<file path="src/rtl/regfile_arb_pkg.sv">
// Shared constants and types for the register-file read arbiter.
// Optional hardwired-zero register is controlled by REGFILE_ZERO_REG_EN (see top).
package regfile_arb_pkg;
   localparam int REG_ADDR_W = 5;
   localparam int NUM_REGS   = 32;

   typedef logic [REG_ADDR_W-1:0] reg_addr_t;

   localparam reg_addr_t ZERO_REG = 5'd31;
endpackage

</file>
<file path="src/rtl/regfile_read_arbiter_rr_picker.sv">
// Combinational round-robin picker: first asserted request after ptr, wrapping modulo N.
// No configuration macros.
module rr_picker #(
   parameter int N   = 4,
   parameter int IDW = $clog2(N)
) (
   input  logic [N-1:0]   req,
   input  logic [IDW-1:0] ptr,
   output logic [N-1:0]   grant_onehot,
   output logic [IDW-1:0] grant_idx,
   output logic           any
);
   int             j;
   logic [IDW-1:0] idx;

   always_comb begin
      grant_onehot = '0;
      grant_idx    = '0;
      any          = 1'b0;
      j            = 0;
      idx          = '0;
      // Scan offsets 1..N so the last winner is the lowest priority.
      for (int i = 1; i <= N; i++) begin
         j   = (int'(ptr) + i) % N;
         idx = IDW'(j);
         if (!any && req[idx]) begin
            any               = 1'b1;
            grant_idx         = idx;
            grant_onehot[idx] = 1'b1;
         end
      end
   end
endmodule

</file>
<file path="src/rtl/regfile_read_arbiter.sv">
// Round-robin arbiter sharing one 32:1 register-file read mux among NUM_REQ requesters.
// Define REGFILE_ZERO_REG_EN to make register 31 read as zero.
module regfile_read_arbiter
   import regfile_arb_pkg::*;
#(
   parameter int NUM_REQ = 4,
   parameter int WIDTH   = 64,
   parameter int ID_W    = $clog2(NUM_REQ)
) (
   input  logic                                  clk,
   input  logic                                  reset_n,
   input  logic [NUM_REQ-1:0]                    req_valid,
   input  logic [NUM_REQ-1:0][REG_ADDR_W-1:0]    req_addr,
   output logic [NUM_REQ-1:0]                    req_ready,
   output logic [REG_ADDR_W-1:0]                 mux_sel,
   input  logic [WIDTH-1:0]                      mux_data,
   output logic                                  rsp_valid,
   input  logic                                  rsp_ready,
   output logic [ID_W-1:0]                       rsp_id,
   output logic [WIDTH-1:0]                      rsp_data
);
   logic [NUM_REQ-1:0] gnt_oh;
   logic [ID_W-1:0]    gnt_idx;
   logic               gnt_any;
   logic               s2_adv, s1_load;

   logic [ID_W-1:0]    ptr_q, ptr_d;
   logic               s1_valid_q, s1_valid_d;
   logic [ID_W-1:0]    s1_id_q, s1_id_d;
   reg_addr_t          mux_sel_q, mux_sel_d;
   logic               rsp_valid_q, rsp_valid_d;
   logic [ID_W-1:0]    rsp_id_q, rsp_id_d;
   logic [WIDTH-1:0]   rsp_data_q, rsp_data_d;

   rr_picker #(.N(NUM_REQ), .IDW(ID_W)) u_pick (
      .req          (req_valid),
      .ptr          (ptr_q),
      .grant_onehot (gnt_oh),
      .grant_idx    (gnt_idx),
      .any          (gnt_any)
   );

   always_comb begin
      s2_adv      = !rsp_valid_q || rsp_ready;
      s1_load     = !s1_valid_q || s2_adv;
      req_ready   = (s1_load && reset_n) ? gnt_oh : '0;

      ptr_d       = ptr_q;
      s1_valid_d  = s1_valid_q;
      s1_id_d     = s1_id_q;
      mux_sel_d   = mux_sel_q;
      rsp_valid_d = rsp_valid_q;
      rsp_id_d    = rsp_id_q;
      rsp_data_d  = rsp_data_q;

      if (s1_load) begin
         s1_valid_d = gnt_any;
         if (gnt_any) begin
            mux_sel_d = req_addr[gnt_idx];
            s1_id_d   = gnt_idx;
            ptr_d     = gnt_idx;
         end
      end

      // mux_data reflects mux_sel_q, i.e. the entry currently in stage 1.
      if (s2_adv) begin
         rsp_valid_d = s1_valid_q;
         rsp_id_d    = s1_id_q;
         rsp_data_d  = mux_data;
`ifdef REGFILE_ZERO_REG_EN
         if (mux_sel_q == ZERO_REG) rsp_data_d = '0;
`endif
      end
   end

   always_ff @(posedge clk or negedge reset_n) begin
      if (!reset_n) begin
         ptr_q       <= ID_W'(NUM_REQ-1);
         s1_valid_q  <= 1'b0;
         s1_id_q     <= '0;
         mux_sel_q   <= '0;
         rsp_valid_q <= 1'b0;
         rsp_id_q    <= '0;
         rsp_data_q  <= '0;
      end else begin
         ptr_q       <= ptr_d;
         s1_valid_q  <= s1_valid_d;
         s1_id_q     <= s1_id_d;
         mux_sel_q   <= mux_sel_d;
         rsp_valid_q <= rsp_valid_d;
         rsp_id_q    <= rsp_id_d;
         rsp_data_q  <= rsp_data_d;
      end
   end

   assign mux_sel   = mux_sel_q;
   assign rsp_valid = rsp_valid_q;
   assign rsp_id    = rsp_id_q;
   assign rsp_data  = rsp_data_q;
endmodule

</file>
<file path="config.mk">
export PLATFORM = ihp-sg13g2
export DESIGN_NAME = regfile_read_arbiter
export DESIGN_NICKNAME = d
export VERILOG_FILES = /design/src/rtl/regfile_arb_pkg.sv /design/src/rtl/regfile_read_arbiter_rr_picker.sv /design/src/rtl/regfile_read_arbiter.sv
export SDC_FILE = /design/constraint.sdc
export NUM_CORES = 1
export LEC_CHECK = 0
export ABC_AREA = 1
export BUFFER_PORTS_ARGS = -buffer_cell sg13g2_buf_2
export CAP_MARGIN = 20
export CORE_ASPECT_RATIO = 0.75
export CORE_MARGIN = 25
export CORE_UTILIZATION = 40
export DETAILED_ROUTE_END_ITERATION = 12
export PLACE_DENSITY = 0.69
export SYNTH_ARGS = -nofsm -noshare
export SYNTH_HDL_FRONTEND = slang
export SYNTH_HIERARCHICAL = 1
export SYNTH_SLANG_ARGS = --single-unit
</file>
<file path="constraint.sdc">
create_clock -name clk -period 5 [get_ports clk]
set_clock_uncertainty 0.2 [all_clocks]
set_input_delay 1 -clock clk [delete_from_list [all_inputs] [get_ports clk]]
set_output_delay 1 -clock clk [all_outputs]
set_load 0.02 [all_outputs]
</file>
==> flow_summary.ini, run 1 <==
[critical_path]
required_ps = 3800
crit_fanout = 4
cp-start-kind = input pin
cp-end-kind = primary output
crit_type = input pin to primary output
arrival_ps = 1940

[routing]
drt_iter0_drc = 104
metal3WireLength_um = 7510
vias = 2882
viasPerCell = 5.54
drcViolationCount = 0
first_pass_iters = 4
postRouteAntennaNets = 0
dr_wl_metal4_um = 164
wl_per_cell_um = 31.3
wirelength_metal2_um = 8590
drt-total-wl_um = 16300

[timing]
tns_ps = 0
hold-worst-slack_ps = 89.9
drv_fanout = 1
fin_crit_sh_pct = 62.7
tightest_slew_ps = 265
rsz0062_at_grt = false
maxSlewViolCount = 0
max_slew_margin_pct = 89.5
fin_crit_ps = 3140
timing.fmax_ghz = 0.319
setup-violations-final = 0
finalHoldViolCount = 0

[global_route]
grt_pass1_wl_um = 23800
grt_max_degree = 17
antenna_found_initial = 0
grt_usage_pct = 6.88
grt_pass1_vias = 3173
grt_overflow = 0

[logic_synthesis]
ys_ff_latch = 77
synth_area_per_cell_um2 = 20.4
syn_nets = 410
netlist_instances = 319
yosysSeqAreaShare_pct = 58.1
syn_area_um2 = 6500
synth.distinct_cells = 21
yosysWarnings = 4

[floorplanning]
dieArea_um2 = 31600
num_io_pins = 167
start_util_pct = 41.9
die_h_um = 160
fp.dieW_um = 197
n_tap_cell = 0
row_count = 28
core_area_um2 = 15500

[placed_design]
io_buffer_count = 166
placed_cell_area_um2 = 7980
place_congestion = 0.593
dpl.hpwl_um = 13600

[final_layout]
final_util_pct = 56.4
final_cell_mix = 166 x buf_2, 77 x dfrbpq_1, 67 x nand2_1
drive_above_1_share_pct = 39.4
num_antenna_cells = 0
multi_input_area_um2 = 2370
layout_commonest_cell = buf_2
syn2layout_area_growth_pct = 34.6
fill_cells = 819
fin_nets = 610
seq_area_um2 = 3770
stdcell_area_um2 = 8750

[clock_tree]
cts_setup_buffers = 0
clkTransAtPathRegs_ps = 30
cts_tree = done
htreeDepth = 4
cts.sinks = 77
holdBufCountCts = 0
clock-root-buffer = buf_8
cts.path.max_buffers = 2
numCtsBuffers = 17
worstSkewPairLatency_ps = 290
post_cts_resized = 0

[job]
maxCapViolations = 0

[run_status]
violations = fanout limit
outcome = finished with violations

[pwr]
ir_drop_v = 0.00597
leakage_nw = 495
p_per_area_nw_per_um2 = 297

[hold_path]
hp-class = flip-flop to flip-flop
[worst max-delay path: stages]
cell,delay (ps)
buf_2,70
inv_1,60
nor2_2,60
nor2_2,50
nand2_2,50
nand3_1,170
nor2_2,120
nand2_1,70
nand3_1,50
nor2b_1,110
buf_2,130
[Yosys cell counts, drive strengths merged]
cell | number | area [µm²]
dfrbpq | 77 | 3770
nand2 | 76 | 584
mux2 | 66 | 1200
inv | 24 | 138
nor2 | 19 | 171
buf | 12 | 218
nor2b | 12 | 109
nand3 | 11 | 99.8
nand2b | 6 | 54.4
a21oi | 4 | 36.3
nor3 | 4 | 36.3
o21ai | 4 | 36.3
a22oi | 1 | 10.8
and2 | 1 | 9.07
or2 | 1 | 9.07
xnor2 | 1 | 14.5
[logic make-up (layout without fill, tap and decap cells)]
logic type / count (synthesis) / in the layout / share of synthesized area [%]
xor+xnor: 1 / 1 / 0.223
simple gates: 130 / 130 / 16.5
buf+inv: 36 / 237 / 5.47
compound gates: 9 / 9 / 1.28
flops: 77 / 77 / 58.1
mux: 66 / 66 / 18.4
[power by group]
group,total [mW],internal [mW],switching [mW]
Clock,0.681,0.480,0.201
Combinational,0.806,0.344,0.461
Sequential,1.11,1.05,0.0543
[worst paths after layout]
| check | from | to | slack (ps) | cells past startpoint |
|---|---|---|---|---|
| setup reg to reg | ptr_q[0]$_DFFE_PN1P_ | mux_sel[0]$_DFFE_PN0P_ | 2660 | 17 |
| hold / removal | s1_id_q[0]$_DFFE_PN0P_ | s1_id_q[0]$_DFFE_PN0P_ | 90 | 2 |
| setup / recovery | req_valid[1] | req_ready[1] | 1860 | 11 |
| min in group asynchronous | reset_n | rsp_data[33]$_DFFE_PN0P_ | 740 | 1 |
| hold reg to reg | s1_id_q[0]$_DFFE_PN0P_ | s1_id_q[0]$_DFFE_PN0P_ | 90 | 2 |
| max in group asynchronous | reset_n | rsp_data[46]$_DFFE_PN0P_ | 2700 | 6 |
[area by class of cell]
type / instances / area share (%)
sequential: 77 / 43.1
inverter: 24 / 1.58
clock inverter: 3 / 0.187
multi-input combinational: 206 / 27.1
clock buffer: 17 / 8.57
timing repair buffer: 193 / 19.5
[flip-flops by register name, summed over array words and instances, names as in the netlist]
signal,count
s1_id_q,2
ptr_q,2
rsp_data,64
rsp_valid,1
mux_sel,5
s1_valid_q,1
rsp_id,2
[layer usage]
| layer | vias to the layer above | GRT usage (%) | share of wire [%] |
|---|---|---|---|
| Metal5 | - | 0 | 0 |
| Metal4 | 0 | 0 | 1.0 |
| Metal3 | 34 | 11.5 | 46 |
| Metal2 | 1347 | 16.6 | 53 |
| Metal1 | 1501 | - | - |
[stage by stage]
step	worst slack, ps	power [mW]	instances
floorplan	2130	1.68	319
global placement	1950	1.91	500
detailed placement	1880	1.93	500
CTS	1880	2.61	520
global route	1780	2.73	520
finish	1860	2.59	520
No activity file was read; power rests on OpenSTA's default activity.
==> run 2: changes to the inputs <==
clock period = 3.1 ns   (was 5 ns; I/O delays follow)
==> flow_summary.ini, run 2 (synthesis gave the netlist of run 1 again) <==
[clock_tree]
post_cts_resized = 0
cts_tree = done
worstSkewPairLatency_ps = 290
cts_setup_buffers = 0
numCtsBuffers = 17
cts.sinks = 77
cts.path.max_buffers = 2
clkTransAtPathRegs_ps = 30
htreeDepth = 4
holdBufCountCts = 0
clock-root-buffer = buf_8

[critical_path]
rrSetupSlack_ps = 850
crit_type = flip-flop to primary output
reg2reg_from = ptr_q[0]$_DFFE_PN1P_
required_ps = 2280
crit_fanout = 7
crit_slowest_cell = buf_1
cp-end-kind = primary output
path_cells = inv_1 > buf_1 > nand2_2 > inv_2 > nor2_1 > nand2_1 > nand2_2 > nor2_2 > a22oi_1 > nand2_1 > nor2b_1 > buf_2
cp.depth = 12
arrival_ps = 1690
max_stage_delay_ps = 210
crit_end = req_ready[0]
startpoint = ptr_q[0]$_DFFE_PN1P_
cp-start-kind = flip-flop
reg2regPathDepth = 18
crit_family = simple AND/OR/NAND/NOR gates
reg2reg_to = mux_sel[2]$_DFFE_PN0P_
worst-path-buf-inv = 4

[floorplanning]
die_h_um = 160
row_count = 28
start_util_pct = 41.9
dieArea_um2 = 31600
core_area_um2 = 15500
num_io_pins = 167
n_tap_cell = 0
fp.dieW_um = 197

[final_layout]
num_antenna_cells = 0
final_cell_mix = 166 x buf_2, 77 x dfrbpq_1, 67 x nand2_1
layout_commonest_cell = buf_2
drive_above_1_share_pct = 39.3
fill_cells = 837
largest_reg_flops = 64
fin_nets = 611
syn2layout_area_growth_pct = 34.7
finalNonFillerCells = 521

[timing]
timing.fmax_ghz = 0.399
setup-violations-final = 0
rsz0062_at_grt = false
fin_crit_ps = 2510
fin_crit_sh_pct = 80.9
maxSlewViolCount = 0
tns_ps = 0
finalHoldViolCount = 0
drv_fanout = 1
max_slew_margin_pct = 89.5
tightest_slew_ps = 264

[global_route]
grt_pass1_vias = 3125
grt_overflow = 0
grt_usage_pct = 6.70
grt_max_degree = 17
grt_pass1_wl_um = 23500
antenna_found_initial = 0

[run_status]
outcome = finished with violations
violations = fanout limit

[hold_path]
hp-class = flip-flop to flip-flop

[placed_design]
io_buffer_count = 166
place_congestion = 0.598
dpl.cell_count = 501
dpl.hpwl_um = 13500

[pwr]
leakage_nw = 490
ir_drop_v = 0.00643
p_per_area_nw_per_um2 = 477

[routing]
dr_wl_metal4_um = 154
metal3WireLength_um = 7480
drcViolationCount = 0
wirelength_metal2_um = 8350
drt-total-wl_um = 16000
postRouteAntennaNets = 0
drt_iter0_drc = 126
viasPerCell = 5.43
first_pass_iters = 4
wl_per_cell_um = 30.7
vias = 2827

[job]
maxCapViolations = 0
-- run 2: final cells by class --
| class | count | area, µm² | share of cell area, % |
|---|---|---|---|
| clock buffer | 17 | 749 | 8.56 |
| multi-input combinational | 206 | 2370 | 27.1 |
| inverter | 24 | 138 | 1.58 |
| sequential | 77 | 3770 | 43.1 |
| timing repair buffer | 194 | 1710 | 19.5 |
| clock inverter | 3 | 16.3 | 0.187 |
-- run 2: worst min path at each step --
| stage | startpoint | endpoint | cells past startpoint |
|---|---|---|---|
| 3_3_place_gp | ptr_q[1]$_DFFE_PN1P_ | ptr_q[1]$_DFFE_PN1P_ | 2 |
| 2_1_floorplan | s1_id_q[0]$_DFFE_PN0P_ | s1_id_q[0]$_DFFE_PN0P_ | 2 |
| 6_report | ptr_q[0]$_DFFE_PN1P_ | ptr_q[0]$_DFFE_PN1P_ | 2 |
| 3_5_place_dp | ptr_q[0]$_DFFE_PN1P_ | ptr_q[0]$_DFFE_PN1P_ | 2 |
| 5_1_grt | ptr_q[0]$_DFFE_PN1P_ | ptr_q[0]$_DFFE_PN1P_ | 2 |
| 4_1_cts | ptr_q[0]$_DFFE_PN1P_ | ptr_q[0]$_DFFE_PN1P_ | 2 |
-- run 2: metal layers --
metal | share of wire, % | GRT usage (%) | vias up
Metal1 | - | - | 1499
Metal4 | 0.96 | 0 | 0
Metal5 | 0 | 0 | -
Metal2 | 52 | 15.8 | 1300
Metal3 | 47 | 11.4 | 28
-- run 2: power breakdown --
part	internal (mW)	switching [mW]
registers	1.70	0.0878
logic	0.557	0.742
clock network	0.773	0.314
-- run 2: worst reg2reg max path: stages (launching register included) --
cell,delay (ps)
dfrbpq_1,180
inv_1,150
buf_1,210
nand2_2,90
inv_2,60
nor2_1,40
nand2_1,70
nand2_2,120
nor2_2,130
nor3_1,60
nor2b_1,210
buf_1,170
buf_1,150
nor2_1,70
nor2b_1,60
nand2_1,50
nand2_1,40
nand2_1,50
nand2_1,30
-- run 2: per-stage QoR --
step,hold WS (ps),power [mW],cell area [µm²],util [%],worst slack (ps)
floorplan,67.6,2.72,6500,-,994
global placement,79.1,3.09,7990,51.5,802
detailed placement,83.5,3.10,7990,51.5,768
CTS,92.0,4.21,8750,56.5,599
global route,117,4.40,8750,56.5,432
finish,88.9,4.18,8750,56.5,593
